[src/rtl/riscv_ctrl_pkg.sv]
// rtl/riscv_ctrl_pkg.sv - shared encodings for the multicycle control unit
// Holds the FSM state enum, opcode constants, ALUControl codes, mux select
// encodings and the immediate-format helper. The JAL state exists only when
// JAL_EN is defined.
package riscv_ctrl_pkg;

  typedef enum logic [3:0] {
    S_FETCH,
    S_DECODE,
    S_MEMADR,
    S_MEMREAD,
    S_MEMWB,
    S_MEMWRITE,
    S_EXECR,
    S_EXECI,
    S_ALUWB,
    S_BRANCH,
    S_HALTED
`ifdef JAL_EN
    , S_JAL
`endif
  } state_t;

  // Operation class handed to the ALU decoder.
  typedef enum logic [1:0] {
    ALUOP_ADD,
    ALUOP_SUB,
    ALUOP_FUNCT
  } alu_op_t;

  localparam logic [6:0] OP_LOAD   = 7'b0000011;
  localparam logic [6:0] OP_STORE  = 7'b0100011;
  localparam logic [6:0] OP_RTYPE  = 7'b0110011;
  localparam logic [6:0] OP_ITYPE  = 7'b0010011;
  localparam logic [6:0] OP_BRANCH = 7'b1100011;
  localparam logic [6:0] OP_JAL    = 7'b1101111;

  localparam logic [2:0] ALU_ADD = 3'b000;
  localparam logic [2:0] ALU_SLL = 3'b001;
  localparam logic [2:0] ALU_SUB = 3'b010;
  localparam logic [2:0] ALU_SLT = 3'b011;
  localparam logic [2:0] ALU_XOR = 3'b100;
  localparam logic [2:0] ALU_SRL = 3'b101;
  localparam logic [2:0] ALU_OR  = 3'b110;
  localparam logic [2:0] ALU_AND = 3'b111;

  localparam logic [1:0] SRCA_PC    = 2'b00;
  localparam logic [1:0] SRCA_OLDPC = 2'b01;
  localparam logic [1:0] SRCA_RS1   = 2'b10;

  localparam logic [1:0] SRCB_RS2  = 2'b00;
  localparam logic [1:0] SRCB_IMM  = 2'b01;
  localparam logic [1:0] SRCB_FOUR = 2'b10;

  localparam logic [1:0] RES_ALUOUT = 2'b00;
  localparam logic [1:0] RES_DATA   = 2'b01;
  localparam logic [1:0] RES_ALURES = 2'b10;

  localparam logic [1:0] IMM_I = 2'b00;
  localparam logic [1:0] IMM_S = 2'b01;
  localparam logic [1:0] IMM_B = 2'b10;
  localparam logic [1:0] IMM_J = 2'b11;

  function automatic logic [1:0] imm_src_for(input logic [6:0] opcode);
    case (opcode)
      OP_STORE:  return IMM_S;
      OP_BRANCH: return IMM_B;
      OP_JAL:    return IMM_J;
      default:   return IMM_I;
    endcase
  endfunction

endpackage

[src/rtl/alu_decoder.sv]
// rtl/alu_decoder.sv - combinational ALUControl decode
// Ports: alu_op (operation class from the FSM), funct3, op_5 (opcode bit 5,
// set for R-type), funct7_5; alu_control is the 3-bit code zero-extended
// to ALU_CTRL_W.
module alu_decoder
  import riscv_ctrl_pkg::*;
#(
  parameter int ALU_CTRL_W = 3
) (
  input  alu_op_t               alu_op,
  input  logic [2:0]            funct3,
  input  logic                  op_5,
  input  logic                  funct7_5,
  output logic [ALU_CTRL_W-1:0] alu_control
);

  logic [2:0] code;

  always_comb begin
    code = ALU_ADD;
    case (alu_op)
      ALUOP_SUB: code = ALU_SUB;
      ALUOP_FUNCT: begin
        case (funct3)
          // funct7_5 is part of the immediate for I-type, so only R-type subtracts
          3'b000:  code = (op_5 && funct7_5) ? ALU_SUB : ALU_ADD;
          3'b001:  code = ALU_SLL;
          3'b010:  code = ALU_SLT;
          3'b100:  code = ALU_XOR;
          3'b101:  code = ALU_SRL;
          3'b110:  code = ALU_OR;
          3'b111:  code = ALU_AND;
          default: code = ALU_ADD;
        endcase
      end
      default: code = ALU_ADD;
    endcase
  end

  assign alu_control = ALU_CTRL_W'(code);

endmodule

[src/rtl/multicycle_control_unit.sv]
// rtl/multicycle_control_unit.sv - multicycle RISC-V control FSM
// Inputs: clk, rst (async, active high), op/funct3/funct7_5 of the current
// instruction, ZF/SF ALU flags, mem_ready handshake.
// Outputs: datapath enables and mux selects, mem_req, HALT, mem_err (sticky
// memory timeout), instret (retired-instruction count).
// Define JAL_EN to add the JAL state; otherwise JAL decodes as illegal.
module multicycle_control_unit
  import riscv_ctrl_pkg::*;
#(
  parameter int ALU_CTRL_W  = 3,
  parameter int CNT_W       = 32,
  parameter int MEM_TIMEOUT = 15
) (
  input  logic                  clk,
  input  logic                  rst,
  input  logic [6:0]            op,
  input  logic [2:0]            funct3,
  input  logic                  funct7_5,
  input  logic                  ZF,
  input  logic                  SF,
  input  logic                  mem_ready,
  output logic                  mem_req,
  output logic                  AdrSrc,
  output logic                  IRWrite,
  output logic                  PCWrite,
  output logic                  MemWrite,
  output logic                  RegWrite,
  output logic [1:0]            ALUSrcA,
  output logic [1:0]            ALUSrcB,
  output logic [1:0]            ResultSrc,
  output logic [1:0]            ImmSrc,
  output logic [ALU_CTRL_W-1:0] ALUControl,
  output logic                  HALT,
  output logic                  mem_err,
  output logic [CNT_W-1:0]      instret
);

  localparam int WAIT_W = (MEM_TIMEOUT < 2) ? 1 : $clog2(MEM_TIMEOUT + 1);

  state_t            state_q, state_d;
  logic [WAIT_W-1:0] wait_q, wait_d;
  logic [CNT_W-1:0]  instret_q, instret_d;
  logic              mem_err_q, mem_err_d;
  logic              mem_wait;
  logic              timeout_hit;
  logic              branch_taken;
  alu_op_t           alu_op;

  // wait_q counts cycles already spent waiting, so the final allowed cycle
  // is MEM_TIMEOUT-1; a mem_ready on that cycle still completes the access.
  assign timeout_hit = (MEM_TIMEOUT > 0) && (int'(wait_q) == MEM_TIMEOUT - 1);

  always_comb begin
    case (funct3)
      3'b000:  branch_taken = ZF;
      3'b001:  branch_taken = ~ZF;
      3'b100:  branch_taken = SF;
      3'b101:  branch_taken = ~SF;
      default: branch_taken = 1'b0;
    endcase
  end

  always_comb begin
    state_d   = state_q;
    wait_d    = '0;
    mem_err_d = mem_err_q;
    instret_d = instret_q;
    mem_wait  = 1'b0;
    case (state_q)
      S_FETCH:    if (mem_ready) state_d = S_DECODE;   else mem_wait = 1'b1;
      S_MEMREAD:  if (mem_ready) state_d = S_MEMWB;    else mem_wait = 1'b1;
      S_MEMWRITE: if (mem_ready) state_d = S_FETCH;    else mem_wait = 1'b1;
      S_DECODE: begin
        case (op)
          OP_LOAD, OP_STORE: state_d = S_MEMADR;
          OP_RTYPE:          state_d = S_EXECR;
          OP_ITYPE:          state_d = S_EXECI;
          OP_BRANCH:         state_d = S_BRANCH;
`ifdef JAL_EN
          OP_JAL:            state_d = S_JAL;
`endif
          default:           state_d = S_HALTED;
        endcase
      end
      S_MEMADR:         state_d = (op == OP_LOAD) ? S_MEMREAD : S_MEMWRITE;
      S_MEMWB:          state_d = S_FETCH;
      S_EXECR, S_EXECI: state_d = S_ALUWB;
      S_ALUWB:          state_d = S_FETCH;
      S_BRANCH:         state_d = S_FETCH;
`ifdef JAL_EN
      S_JAL:            state_d = S_ALUWB;
`endif
      S_HALTED:         state_d = S_HALTED;
      default:          state_d = S_HALTED;
    endcase

    // Counter only advances while parked in a memory state; any state change
    // (including entering FETCH/MEMREAD/MEMWRITE) leaves it at zero.
    if (mem_wait && (MEM_TIMEOUT > 0)) begin
      if (timeout_hit) begin
        state_d   = S_HALTED;
        mem_err_d = 1'b1;
      end else begin
        wait_d = wait_q + WAIT_W'(1);
      end
    end

    if ((state_d == S_FETCH) && (state_q != S_FETCH)) instret_d = instret_q + CNT_W'(1);
  end

  always_ff @(posedge clk or posedge rst) begin
    if (rst) begin
      state_q   <= S_FETCH;
      wait_q    <= '0;
      instret_q <= '0;
      mem_err_q <= 1'b0;
    end else begin
      state_q   <= state_d;
      wait_q    <= wait_d;
      instret_q <= instret_d;
      mem_err_q <= mem_err_d;
    end
  end

  always_comb begin
    mem_req   = 1'b0;
    AdrSrc    = 1'b0;
    IRWrite   = 1'b0;
    PCWrite   = 1'b0;
    MemWrite  = 1'b0;
    RegWrite  = 1'b0;
    ALUSrcA   = SRCA_PC;
    ALUSrcB   = SRCB_RS2;
    ResultSrc = RES_ALUOUT;
    ImmSrc    = IMM_I;
    alu_op    = ALUOP_ADD;
    case (state_q)
      S_FETCH: begin
        mem_req = 1'b1;
        if (mem_ready) begin
          IRWrite   = 1'b1;
          PCWrite   = 1'b1;
          ALUSrcB   = SRCB_FOUR;
          ResultSrc = RES_ALURES;
        end
      end
      S_DECODE: begin
        ALUSrcA = SRCA_OLDPC;
        ALUSrcB = SRCB_IMM;
        ImmSrc  = imm_src_for(op);
      end
      S_MEMADR: begin
        ALUSrcA = SRCA_RS1;
        ALUSrcB = SRCB_IMM;
        ImmSrc  = imm_src_for(op);
      end
      S_MEMREAD: begin
        mem_req = 1'b1;
        AdrSrc  = 1'b1;
      end
      S_MEMWRITE: begin
        mem_req  = 1'b1;
        AdrSrc   = 1'b1;
        MemWrite = 1'b1;
      end
      S_MEMWB: begin
        RegWrite  = 1'b1;
        ResultSrc = RES_DATA;
      end
      S_EXECR: begin
        ALUSrcA = SRCA_RS1;
        ALUSrcB = SRCB_RS2;
        alu_op  = ALUOP_FUNCT;
      end
      S_EXECI: begin
        ALUSrcA = SRCA_RS1;
        ALUSrcB = SRCB_IMM;
        ImmSrc  = imm_src_for(op);
        alu_op  = ALUOP_FUNCT;
      end
      S_ALUWB: RegWrite = 1'b1;
      S_BRANCH: begin
        // ALU compares rs1-rs2 for the flags; ALUOut already holds the target
        ALUSrcA = SRCA_RS1;
        ALUSrcB = SRCB_RS2;
        ImmSrc  = imm_src_for(op);
        alu_op  = ALUOP_SUB;
        PCWrite = branch_taken;
      end
`ifdef JAL_EN
      S_JAL: begin
        PCWrite = 1'b1;
        ALUSrcA = SRCA_OLDPC;
        ALUSrcB = SRCB_FOUR;
        ImmSrc  = imm_src_for(op);
      end
`endif
      default: ;
    endcase
    // Reset lands in FETCH, which would otherwise fire IRWrite/PCWrite on mem_ready.
    if (rst) begin
      mem_req  = 1'b0;
      IRWrite  = 1'b0;
      PCWrite  = 1'b0;
      MemWrite = 1'b0;
      RegWrite = 1'b0;
    end
  end

  alu_decoder #(.ALU_CTRL_W(ALU_CTRL_W)) u_alu_decoder (
    .alu_op      (alu_op),
    .funct3      (funct3),
    .op_5        (op[5]),
    .funct7_5    (funct7_5),
    .alu_control (ALUControl)
  );

  assign HALT    = (state_q == S_HALTED);
  assign mem_err = mem_err_q;
  assign instret = instret_q;

endmodule
[config.mk]
export PLATFORM = ihp-sg13g2
export DESIGN_NAME = multicycle_control_unit
export DESIGN_NICKNAME = d
export VERILOG_FILES = /design/src/rtl/riscv_ctrl_pkg.sv /design/src/rtl/alu_decoder.sv /design/src/rtl/multicycle_control_unit.sv
export SDC_FILE = /design/constraint.sdc
export NUM_CORES = 1
export LEC_CHECK = 0
export ABC_AREA = 1
export BUFFER_PORTS_ARGS = -buffer_cell sg13g2_buf_2
export CORE_MARGIN = 24
export CORE_UTILIZATION = 45
export CTS_BUF_LIST = sg13g2_buf_4
export DETAILED_ROUTE_END_ITERATION = 8
export GPL_ROUTABILITY_DRIVEN = 0
export PLACE_DENSITY = 0.73
export RECOVER_POWER = 100
export SLEW_MARGIN = 15
export SYNTH_ARGS = -nofsm -noshare
export SYNTH_HDL_FRONTEND = slang
export SYNTH_SLANG_ARGS = --single-unit
export TNS_END_PERCENT = 1
[constraint.sdc]
create_clock -name clk -period 1.5 [get_ports clk]
set_input_delay 0 -clock clk [delete_from_list [all_inputs] [get_ports clk]]
set_output_delay 0 -clock clk [all_outputs]
set_load 0.02 [all_outputs]
Word-level counts from Yosys, hierarchy flattened. Cells that the tools add are included.

Register bits: 41. Output and inout port bits: 51. Word-level logic and storage cells: 84.

Add/sub/neg operators: 2. Equality and inequality tests: 25. Muxes and demuxes: 35. Bitwise operators: 2. Reduce and logical (&&, ||, !) cells: 16.

Operators with widths (count): $add A32 B1 Y32 const B (1); $mux W4 (7); $pmux W4 S7 (1); $pmux W3 S7 (1); $eq A4 B3 Y1 const B (4); $pmux W2 S2 (4); $pmux W4 S4 (1); $eq A7 B6 Y1 const B (2); $eq A7 B7 Y1 const B (2); $mux W1 (13); $eq A3 B3 Y1 const B (4); $eq A4 B2 Y1 const B (3); $eq A4 B4 Y1 const B (3); $reduce_or A3 Y1 (3); $logic_not A4 Y1 (2); $reduce_or A2 Y1 (4); $reduce_or A4 Y1 (2); $eq A7 B2 Y1 const B (1); $eq A7 B5 Y1 const B (1); $mux W2 (3); $pmux W2 S3 (1); $pmux W3 S2 (1); $add A4 B1 Y4 const B (1); $eq A4 B1 Y1 const B (1); other kinds (12) (14).

Logic depth before layout (Yosys ltp). Gate-level depths: netlist of the first run.

Depth in word-level cells: 8. Gate-level depth with buffers: 16. Gate-level depth less buffers: 16.

Cells and area by module. From an unflattened synthesis of the first run, not the netlist that was laid out.

Cell total of the unflattened synthesis: 268. Area, all modules: 3993.5 sq um.

By module, submodules not included: multicycle_control_unit (times used 1, cells each 253, area an instance 3873.7 sq um, seq. area each 2008.5 sq um); alu_decoder (times used 1, cells each 15, area an instance 119.8 sq um, seq. area each 0.0 sq um).

Least setup slack after synthesis of the first run. OpenSTA, ideal clock, no wires.

Path type: reg2reg. Start point: reg state_q[1]. End point: reg instret_q[28], in the netlist instret[28]. Library setup time: 0.128 ns. Arrival: 1.388 ns. Required time: 1.372 ns. Setup slack: -0.016 ns. Cell stages (with the launch flop): 12. Buffers on the path: 0. Clock period less this slack: 1.516 ns. Cells stage by stage: dfrbpq_1 -> nand2_1 -> inv_1 -> nand2_2 -> nand3_1 -> nand3_1 -> nand2_1 -> nand2_1 -> nor2_2 -> nand4_1 -> nor3_2 -> xnor2_1.

Word-level cells in the longest chain between the ends: 7.

Ends and longest elaborated chain: from (decl) (line multicycle_control_unit.sv:40) `state_t state_q, state_d;`; from (signal assigned) (line multicycle_control_unit.sv:118) `state_q <= state_d;`; $eq A4 B4 Y1 or $eq A4 B3 Y1 (tied branches) (line multicycle_control_unit.sv:69) `case (state_q)`; $reduce_or A3 Y1 (no line) or $reduce_or A2 Y1 (tied branches); $pmux W4 S7 (line multicycle_control_unit.sv:69); $mux W4 (line multicycle_control_unit.sv:100) `if (timeout_hit) begin`; $mux W4 (line multicycle_control_unit.sv:99) `if (mem_wait && (MEM_TIMEOUT > 0)) begin`; $logic_not A4 Y1 (line multicycle_control_unit.sv:108) `if ((state_d == S_FETCH) && (state_q != S_FETCH)) instret_d = instret_q + CNT_W'(1);`; $logic_and A1 B1 Y1 * (line multicycle_control_unit.sv:108); to (signal assigned) (line multicycle_control_unit.sv:120) `instret_q <= instret_d;`; to (decl) (line multicycle_control_unit.sv:42) `logic [CNT_W-1:0] instret_q, instret_d;`.

Every way passes the cells marked *; elsewhere a longest branch is shown, timed or not. A chain may end at the register's enable or synchronous reset.

Worst setup path after layout of the first run.
Start point: reg state_q[2]. End point: reg instret_q[31], in the netlist instret[31].

The elaborated chain is that of the path after synthesis.

==> results.md, run 1 <==
* Post-Syn Area at 4081 sq um
* Clock transition at path regs at 0.04 ns
* Clock latency on the worst-skew pair at 0.22 ns
* Worst slack, placed at -0.08940 ns
* First-pass GRT wire length at around 13 mm
* Final min period at 1.524 ns
* P_sw at about 280 uW
* Synth area leader: dfrbpq_1
* Crit-path max FO at 8
* Status: complete, but fails checks
* Slew margin rel. at 0.9132
* Top FF cell, synth: dfrbpq_1
* Reg power frac at 0.728
* Synth unique cells at 23
* Proportion of power drawn by the clock network at 0.246
* WS Path Type: register to register
* Area of the multi-input gates at 1880 sq um
* Initial Util at 0.4733
* DR pass1 iterations at 4
* Vias at 2058
* Ratio of cells with drive above 1 in the final layout at 0.2120
* Final WS setup at -0.02408 ns
* GR Util All Layers at 0.05556
* Die ar. at 20510 sq um
* Crit path DAT at ~1.6 ns
* Sw Share at 0.1431
* Mean post-synth cell area at roughly 14 sq um
* RSZ-0062 raised after global routing: yes
* CTS root buffer: buf_4
* CP Launch Type: register
* Setup TNS at -0.08424 ns
* Rows at 24
* Leakage Power at 235.5 nW
* ANT cells at 0
* Top-count cell post-synth: inv_1
* Final setup violation count at 5
* Final-stage net count at 412
* Max-slew violations at 0
* Internal at 1.680 mW
* Initial antenna violation count at 0
* Critical Path End Type: register
* Setup Skew at about 0.0045 ns
* IO Port Bufs at 66
* Maxcap violations at 0
* Count of state elements after synthesis at 41
* Drt drc at 0
* FF-to-FF setup slack at -0.02 ns
* Yosys warning count at 1
* Final Hold Vio Count at 0
* I/O pins at 67
* Grt ovf at 0
* DRT Wirelength at 8.141 mm
* Die Width at around 140 microns
* Cell area power density at between 300 and 400 nW/um^2
* Top Layer Used: Metal4
* Least-Margin Pin Slew at 0.2176 ns
* Register area at 2016 sq um
* Clk buf depth at 2
* Pin count of the biggest net entering global routing at 9
* Metal4 Routed Length at 105 microns
* Fill cells at around 500
* Die Ht at 143.2 microns
* Area Overhead vs Synth at 26.32%
* Core box area at roughly 8600 sq um
* Antenna Nets Post-Route at 0
* Most frequent cells after synthesis: 46 x inv_1, 41 x dfrbpq_1, 41 x nand2_1
* Worst EP required at roughly 1.6 ns
* Tapcells at 0
* Post-Synthesis Cells at roughly 280
* Dpl hpwl at 6.737 mm
* Leading cell types by total area after synthesis: dfrbpq_1 49%, nand2_1 7.3%, nor2_1 6.8%
* Ratio of final minimum period to clock period at 1.016
* Cts hold-fix bufs at 0
* CTS tree: done
* Metal2 wire length at 4.625 mm
* CTS Buf Count at 9
* Vias per Instance at between 5 and 6
* Clock sink count at 41
* Worst Hold Class: input port to register
* Comb pwr share at 0.026
* Seq/Total Area, Yosys at 0.4922
* Max VDD drop at 2.969 mV
* DR WL Metal3 at about 3.4 mm
* Routed length per instance at 20.30 microns
* Pins over their fanout limit at 0
* Post-synthesis net count at 299
* H-tree depth at 3
* Failing checks: negative setup slack
* Fmax at 656.1 MHz
* Number of global-route vias before repair at 2121
* Synth top area share at 0.4922
* 1st-iter DRT viols at 108
placed cells by master, fill, tap and decap left out:
master,count
a21oi_2,2
and2_1,2
nor2_1,29
inv_4,2
dfrbpq_1,37
nor4_2,1
inv_2,2
dfrbpq_2,4
and4_1,1
xnor2_1,18
inv_1,51
buf_4,9
xor2_1,6
o21ai_1,6
buf_2,37
nand2_1,35
and3_1,5
nor4_1,1
nor2b_2,2
nor3_1,4
nor2_2,16
a21oi_1,9
nand4_1,3
buf_1,66
nand2b_1,8
nor3_2,1
nand2_2,9
nor2b_1,6
nand3_1,29
flip-flops by register name (all words and copies together) (netlist names):
signal and count:
wait_q 4, instret 32, state_q 4, mem_err 1
power groups by stage:
| stage | Clock, mW | Sequential (mW) | Combinational (mW) |
|---|---|---|---|
| CTS | 0.495 | 1.43 | 0.0519 |
| detailed placement | 0 | 1.45 | 0.0514 |
| floorplan | 0 | 1.45 | 0.0237 |
| global route | 0.544 | 1.42 | 0.0574 |
| finish | 0.482 | 1.43 | 0.0509 |
| global placement | 0 | 1.45 | 0.0508 |
final timing paths:
| kind | start | end | cells past startpoint |
|---|---|---|---|
| worst max-delay path | state_q[2] | instret[31] | 12 |
| worst min-delay path | mem_ready | wait_q[3] | 4 |
| worst max register to register | state_q[2] | instret[31] | 12 |
| min in group asynchronous | rst | state_q[3] | 2 |
| max in group asynchronous | rst | instret[20] | 4 |
| worst min register to register | mem_err | mem_err | 1 |
cells by family after synthesis:
family,after synthesis,share of synthesized area
AOI/OAI and AO/OA,17,0.03779
and+or+nand+nor,152,0.3179
DFF,41,0.4922
buffers and inverters,49,0.06670
xor gates and xnor gates,24,0.08537
metal layers:
layer / global-route usage / vias to the layer above
Metal1: - / 1145
Metal2: 0.1418 / 888
Metal3: 0.08673 / 25
Metal4: 0 / 0
Metal5: 0 / -
critical path, stage by stage, from the launching register on:
cell	delay (ns)
dfrbpq_2	0.20
nor2_2	0.17
nand2_2	0.08
nand3_1	0.08
nand3_1	0.12
nand2_2	0.05
nand2_1	0.07
nor2_2	0.10
buf_2	0.11
nand4_1	0.16
nor2b_2	0.12
nand3_1	0.09
nand2_1	0.05
cell type report:
class                      instances  share of cell area
clock buffer                       9             0.02534
clock inverter                     7            0.007392
inverter                          48             0.05350
multi-input combinational        193              0.3647
sequential                        41              0.3911
timing repair buffer             103              0.1580
repair_timing:
item                                    in CTS  in global routing
endpoints found under the setup margin      18                 28
resized for setup                            7                 15
setup buffers                                2                  7
cloned                                       0                  0
pin swaps                                    9                 10
metrics by stage:
step           total power, mW    util  std cells  instance area, sq um  hold slack, ns
6_report                 1.960  0.5979        401                  5155         0.09495
5_1_grt                  2.027  0.5979        401                  5155          0.1076
4_1_cts                  1.974  0.5922        394                  5106         0.08249
3_5_place_dp             1.497  0.5678        376                  4895          0.2040
3_3_place_gp             1.496  0.5678        376                  4895          0.2001
2_1_floorplan            1.470       -        283                  4099         0.05847
No activity file was read; power rests on OpenSTA's default activity.
==> run 2: changes to the inputs <==
--- a/config.mk
+++ b/config.mk
@@ -12,6 +12,7 @@
 export CTS_BUF_LIST = sg13g2_buf_4
 export DETAILED_ROUTE_END_ITERATION = 8
 export GPL_ROUTABILITY_DRIVEN = 0
+export MAX_ROUTING_LAYER = Metal4
 export PLACE_DENSITY = 0.73
 export RECOVER_POWER = 100
 export SLEW_MARGIN = 15
==> results.md, run 2 (synthesized netlist as in run 1, its figures left out) <==
* Die Width at 143.2 microns (unchanged)
* Final Hold Vio Count at 0 (unchanged)
* H-tree depth at 3 (unchanged)
* Status: complete, but fails checks (unchanged)
* Ratio of final minimum period to clock period at 1.011 (was 1.016)
* Commonest non-fill, non-tap cells in the layout: 65 x buf_1, 51 x inv_1, 37 x buf_2, 37 x dfrbpq_1, 35 x nand2_1 (was 66 x buf_1, 51 x inv_1, 37 x buf_2, 37 x dfrbpq_1, 35 x nand2_1)
* Antenna Nets Post-Route at 0 (unchanged)
* Crit path DAT at 1.62 ns (was 1.63 ns)
* 1st-iter DRT viols at 120 (was 108)
* Leakage Power at 235.9 nW (was 235.5 nW)
* DR pass1 iterations at 4 (unchanged)
* Clock sink count at 41 (unchanged)
* Clock transition at path regs at 0.04 ns (about the same)
* Tapcells at 0 (unchanged)
* DRT Wirelength at 8.086 mm (was 8.141 mm)
* Least-Margin Pin Slew at 0.2176 ns (about the same)
* IO Port Bufs at 66 (unchanged)
* RSZ-0062 raised after global routing: yes (unchanged)
* FF-to-FF setup slack at -0.02 ns (about the same)
* Comb pwr share at 0.026 (about the same)
* Final WS setup at -0.01698 ns (was -0.02408 ns)
* GR Util All Layers at 0.07688 (was 0.05556)
* Sw Share at 0.1423 (was 0.1431)
* Cell area power density at 380.2 nW/um^2 (was 380.3 nW/um^2)
* Setup TNS at -0.07585 ns (was -0.08424 ns)
* Ratio of cells with drive above 1 in the final layout at 0.2150 (was 0.2120)
* Initial Util at 0.4733 (unchanged)
* Clk buf depth at 2 (unchanged)
* Maxcap violations at 0 (unchanged)
* Rows at 24 (unchanged)
* Area Overhead vs Synth at 26.23% (was 26.32%)
* Final-stage net count at 411 (was 412)
* Initial antenna violation count at 0 (unchanged)
* Internal at 1.680 mW (about the same)
* CP Launch Type: register (unchanged)
* Number of global-route vias before repair at 2140 (was 2121)
* Max-slew violations at 0 (unchanged)
* Critical Path End Type: register (unchanged)
* Max FFs per register at 32 (unchanged)
* ANT cells at 0 (unchanged)
* Fmax at 659.2 MHz (was 656.1 MHz)
* Die ar. at 20510 sq um (unchanged)
* I/O pins at 67 (unchanged)
* Failing checks: negative setup slack (unchanged)
* Placed cells at 376 (unchanged)
* Pins over their fanout limit at 0 (unchanged)
* Grt ovf at 0 (unchanged)
* Die Ht at 143.2 microns (unchanged)
* Vias at 2054 (was 2058)
* P_sw at 278.7 uW (was 280.6 uW)
* Drt drc at 0 (unchanged)
* WS Path Type: register to register (unchanged)
* Layout Cells excl Fill at 400 (was 401)
* Core box area at 8622 sq um (unchanged)
* Pin count of the biggest net entering global routing at 9 (unchanged)
* Setup Skew at 0.003991 ns (was 0.004490 ns)
* Final setup violation count at 6 (was 5)
* Crit-path max FO at 8 (unchanged)
* Reg power frac at 0.729 (was 0.728)
* Proportion of power drawn by the clock network at 0.245 (was 0.246)
* CTS root buffer: buf_4 (unchanged)
* CTS Buf Count at 9 (unchanged)
* Routed length per instance at 20.22 microns (was 20.30 microns)
* Worst slack, placed at -0.08940 ns (unchanged)
* Max VDD drop at 2.969 mV (about the same)
* Dpl hpwl at 6.737 mm (unchanged)
* Vias per Instance at 5.135 (was 5.132)
* Slew margin rel. at 0.9132 (about the same)
* First-pass GRT wire length at 12.67 mm (unchanged)
* Final Power at 1.959 mW (was 1.960 mW)
* Commonest non-fill, non-tap cell in the layout: buf_1 (unchanged)
* Final min period at 1.517 ns (was 1.524 ns)
* CTS tree: done (unchanged)
* Clock latency on the worst-skew pair at 0.22 ns (about the same)
* Worst EP required at 1.61 ns (about the same)
* Worst Hold Class: input port to register (unchanged)
-- run 2: changes by cell type in the layout (fill, tap and decap cells not counted), sizes merged --
cell,delta
buf,-1
-- run 2: power groups by stage --
stage / Sequential, mW / Clock [mW] / Combinational, mW
final: 1.43 / 0.480 / 0.0506
after global routing: 1.43 / 0.542 / 0.0574
after CTS: 1.43 / 0.495 / 0.0519
after detailed placement: 1.45 / 0 / 0.0514
after global placement: 1.45 / 0 / 0.0508
after floorplan: 1.45 / 0 / 0.0237
-- run 2: path summary, 6_finish.rpt --
kind,startpoint,endpoint,cells past startpoint
min in group asynchronous,rst,state_q[3],2
setup / recovery,state_q[3],instret[6],14
max in group asynchronous,rst,instret[20],4
setup reg to reg,state_q[3],instret[6],14
hold / removal,mem_ready,wait_q[3],4
hold reg to reg,mem_err,mem_err,1
-- run 2: worst max-delay path: stages, from the launching register on --
cell and delay [ns]:
dfrbpq_2 0.21, nor2_2 0.17, nand2_2 0.09, nand3_1 0.08, nand3_1 0.12, nand2_2 0.05, nand2_1 0.07, nor2_2 0.10
buf_2 0.12, inv_4 0.04, nor2b_2 0.06, nand2_2 0.07, nor2_2 0.07, nand2_1 0.07, xnor2_1 0.09
-- run 2: final cells by class --
type | count | area (sq um)
multi-input cells | 193 | 1883
fillers | 501 | 3471
flip-flops and latches | 41 | 2016
inverters | 48 | 275.8
clock inverters | 7 | 38.10
repair buffers | 102 | 807.4
clock buffers | 9 | 130.6
-- run 2: layer usage --
layer,vias to the layer above,share of wire,GRT usage,wire length [microns]
Metal1,1142,-,-,-
Metal4,0,0.012,0,97
Metal3,23,0.42,0.08603,3360
Metal5,-,0,-,0
Metal2,889,0.57,0.1418,4627
-- run 2: through the flow --
step,hold slack [ns],instance area (sq um),utilization
floorplan,0.05847,4099,-
global placement,0.2001,4895,0.5678
detailed placement,0.2040,4895,0.5678
CTS,0.08249,5106,0.5922
global route,0.1090,5151,0.5974
finish,0.1002,5151,0.5974
-- run 2: what timing repair did --
action,in CTS,in global routing
hold buffers,0,0
pin swaps,9,10
setup buffers,2,6
setup endpoints to repair,18,28
hold endpoints to repair,0,0
resized for setup,7,16
==> run 3: changes to the inputs <==
--- a/config.mk
+++ b/config.mk
@@ -5,7 +5,6 @@
 export SDC_FILE = /design/constraint.sdc
 export NUM_CORES = 1
 export LEC_CHECK = 0
-export ABC_AREA = 1
 export BUFFER_PORTS_ARGS = -buffer_cell sg13g2_buf_2
 export CORE_MARGIN = 24
 export CORE_UTILIZATION = 45
==> results.md, run 3 <==
* GR Util All Layers at 0.07676 (was 0.07688)
* Final Power at 3.570 mW (was 1.959 mW)
* Yosys warning count at 1 (unchanged)
* Max-slew violations at 0 (unchanged)
* Setup TNS at -0.4445 ns (was -0.07585 ns)
* Ratio of cells with drive above 1 in the final layout at 0.1671 (was 0.2150)
* ANT cells at 0 (unchanged)
* Final-stage net count at 382 (was 411)
* Clk buf depth at 2 (unchanged)
* Leading cell types by total area after synthesis: dfrbpq_1 48%, xnor2_1 11%, nand3_1 5.4% (was dfrbpq_1 49%, nand2_1 7.3%, nor2_1 6.8%)
* Routed length per instance at 23.61 microns (was 20.22 microns)
* Clock transition at path regs at 0.05 ns (was 0.04 ns)
* Setup Skew at 0.003343 ns (was 0.003991 ns)
* Clock sink count at 41 (unchanged)
* DRT Wirelength at 8.758 mm (was 8.086 mm)
* Synth unique cells at 30 (was 23)
* Count of state elements after synthesis at 41 (unchanged)
* IO Port Bufs at 66 (unchanged)
* Seq/Total Area, Yosys at 0.4809 (was 0.4922)
* Dpl hpwl at 6.881 mm (was 6.737 mm)
* Post-Syn Area at 4177 sq um (was 4081 sq um)
* 1st-iter DRT viols at 184 (was 120)
* Fill cells at 485 (was 501)
* Most frequent cells after synthesis: 41 x dfrbpq_1, 33 x xnor2_1, 25 x nand3_1 (was 46 x inv_1, 41 x dfrbpq_1, 41 x nand2_1)
* Grt ovf at 0 (unchanged)
* H-tree depth at 3 (unchanged)
* Max FFs per register at 32 (unchanged)
* First-pass GRT wire length at 13.15 mm (was 12.67 mm)
* Die Ht at 144.3 microns (was 143.2 microns)
* Max VDD drop at 4.784 mV (was 2.969 mV)
* Worst Hold Class: input port to register (unchanged)
* Proportion of power drawn by the clock network at 0.138 (was 0.245)
* Synth top area share at 0.4809 (was 0.4922)
* Mux contribution to synthesized area at 0.008688 (was 0)
* Ratio of final minimum period to clock period at 1.041 (was 1.011)
* P_sw at 1.031 mW (was 278.7 uW)
* Rows at 24 (unchanged)
* Pin count of the biggest net entering global routing at 9 (unchanged)
* Vias at 2085 (was 2054)
* Tapcells at 0 (unchanged)
* Compound-cell area share of the yosys netlist at 0.06035 (was 0.03779)
* CP Launch Type: register (unchanged)
* Final min period at 1.561 ns (was 1.517 ns)
* Slew margin rel. at 0.8980 (was 0.9132)
* Metal2 wire length at 5.039 mm (was 4.627 mm)
* CTS root buffer: buf_4 (unchanged)
* Initial Util at 0.4796 (was 0.4733)
* RSZ-0062 raised after global routing: yes (unchanged)
* Internal at 2.538 mW (was 1.680 mW)
* Fmax at 640.5 MHz (was 659.2 MHz)
* DR WL Metal3 at 3.655 mm (was 3.360 mm)
* Cell area power density at 675.2 nW/um^2 (was 380.2 nW/um^2)
* Worst EP required at 1.61 ns (about the same)
* Simple-gate share of the synthesized area at 0.2832 (was 0.3179)
* Maxcap violations at 0 (unchanged)
* Drt drc at 0 (unchanged)
* Top-count cell post-synth: dfrbpq_1 (was inv_1)
* Core box area at 8709 sq um (was 8622 sq um)
* Sw Share at 0.2888 (was 0.1423)
* Area Overhead vs Synth at 26.59% (was 26.23%)
* Largest family of logic cells by synthesized area: simple AND/OR/NAND/NOR gates (unchanged)
* Die Width at 144.3 microns (was 143.2 microns)
* Post-Synthesis Cells at 251 (was 283)
* Crit path DAT at 1.67 ns (was 1.62 ns)
* Status: complete, but fails checks (unchanged)
* Final Util at 0.6071 (was 0.5974)
* Reg power frac at 0.489 (was 0.729)
* Die ar. at 20830 sq um (was 20510 sq um)
* I/O pins at 67 (unchanged)
* Register area at 2016 sq um (unchanged)
* Clock latency on the worst-skew pair at 0.23 ns (was 0.22 ns)
* Top FF cell, synth: dfrbpq_1 (unchanged)
* CTS Buf Count at 9 (unchanged)
* Metal4 Routed Length at 63 microns (was 97 microns)
* Commonest non-fill, non-tap cells in the layout: 72 x buf_1, 37 x dfrbpq_1, 33 x xnor2_1, 33 x buf_2, 25 x nand3_1 (was 65 x buf_1, 51 x inv_1, 37 x buf_2, 37 x dfrbpq_1, 35 x nand2_1)
* Initial antenna violation count at 0 (unchanged)
* Critical Path End Type: register (unchanged)
* Synth area leader: dfrbpq_1 (unchanged)
* Cell area after layout at 5287 sq um (was 5151 sq um)
* DR pass1 iterations at 4 (unchanged)
* Comb pwr share at 0.374 (was 0.026)
* Crit-path max FO at 7 (was 8)
* Area of the multi-input gates at 2009 sq um (was 1883 sq um)
* Antenna Nets Post-Route at 0 (unchanged)
* Post-DP Area at 4962 sq um (was 4895 sq um)
* Final setup violation count at 15 (was 6)
* Leakage Power at 238.0 nW (was 235.9 nW)
* Mean post-synth cell area at 16.64 sq um (was 14.42 sq um)
* Vias per Instance at 5.620 (was 5.135)
* Placed cells at 346 (was 376)
* Number of global-route vias before repair at 2102 (was 2140)
* Commonest non-fill, non-tap cell in the layout: buf_1 (unchanged)
* Final Hold Vio Count at 0 (unchanged)
* Layout Cells excl Fill at 371 (was 400)
* Final WS setup at -0.06134 ns (was -0.01698 ns)
* Least-Margin Pin Slew at 0.2558 ns (was 0.2176 ns)
* Failing checks: negative setup slack (unchanged)
* Pins over their fanout limit at 0 (unchanged)
* WS Path Type: register to register (unchanged)
* XOR/XNOR Fraction of Synth Area at 0.1251 (was 0.08537)
* Post-synthesis net count at 267 (was 299)
* CTS tree: done (unchanged)
-- run 3: per-stage QoR --
stage	hold slack, ns	setup WS, ns
after floorplan	0.05589	0.01820
after global placement	0.2133	-0.01056
final	0.06193	-0.06134
after detailed placement	0.2158	-0.04643
after global routing	0.07502	-0.1562
after CTS	0.06186	-0.001858
-- run 3: routing by layer --
layer | up-vias | share of wire | track usage
Metal3 | 22 | 0.42 | 0.08448
Metal2 | 931 | 0.58 | 0.1435
Metal4 | 0 | 0.0072 | 0
Metal5 | - | 0 | -
Metal1 | 1132 | - | -
-- run 3: critical path, stage by stage, from the launching register on --
cell and delay (ns):
dfrbpq_2 0.24, buf_8 0.10, or2_1 0.12, nor2_2 0.05, a22oi_1 0.10, and4_1 0.20
and3_2 0.21, buf_8 0.10, buf_8 0.07, and4_1 0.16, xor2_1 0.09
-- run 3: what timing repair did --
item                       in CTS  in global routing
resized for setup               4                 17
pin swaps                       1                 13
hold buffers                    0                  0
setup endpoints to repair      19                 31
gates cloned                    0                  0
setup buffers                   0                  9
-- run 3: final timing paths --
kind,startpoint,endpoint,slack [ns],depth (start not counted)
setup / recovery,state_q[2],instret[9],-0.06,10
hold / removal,op[5],state_q[1],0.06,3
setup reg to reg,state_q[2],instret[9],-0.06,10
hold reg to reg,instret[31],instret[31],0.28,1
max in group asynchronous,rst,instret[13],0.83,4
min in group asynchronous,rst,state_q[2],0.15,2
-- run 3: area by class of cell --
class                   instances  area share
inverters                      11     0.01132
repair buffers                114      0.1956
clock inverters                 7    0.007207
clock buffers                   9     0.02471
multi-input cells             189      0.3799
flip-flops and latches         41      0.3813
-- run 3: kinds of logic (layout without fill, tap and decap cells) --
kind of cell              after synthesis  after routing
and+or+nand+nor                       125            125
muxes                                   2              2
buffers and inverters                  21            141
AOI/OAI and AO/OA                      26             26
DFF                                    41             41
xor gates and xnor gates               36             36
-- run 3: power groups by stage --
stage	sequential (mW)	combinational (mW)	clock, mW
final	1.74	1.33	0.491
after global routing	1.76	1.46	0.543
after detailed placement	1.75	1.08	0
after floorplan	1.79	0.664	0
after global placement	1.75	1.07	0
after CTS	1.73	1.10	0.499
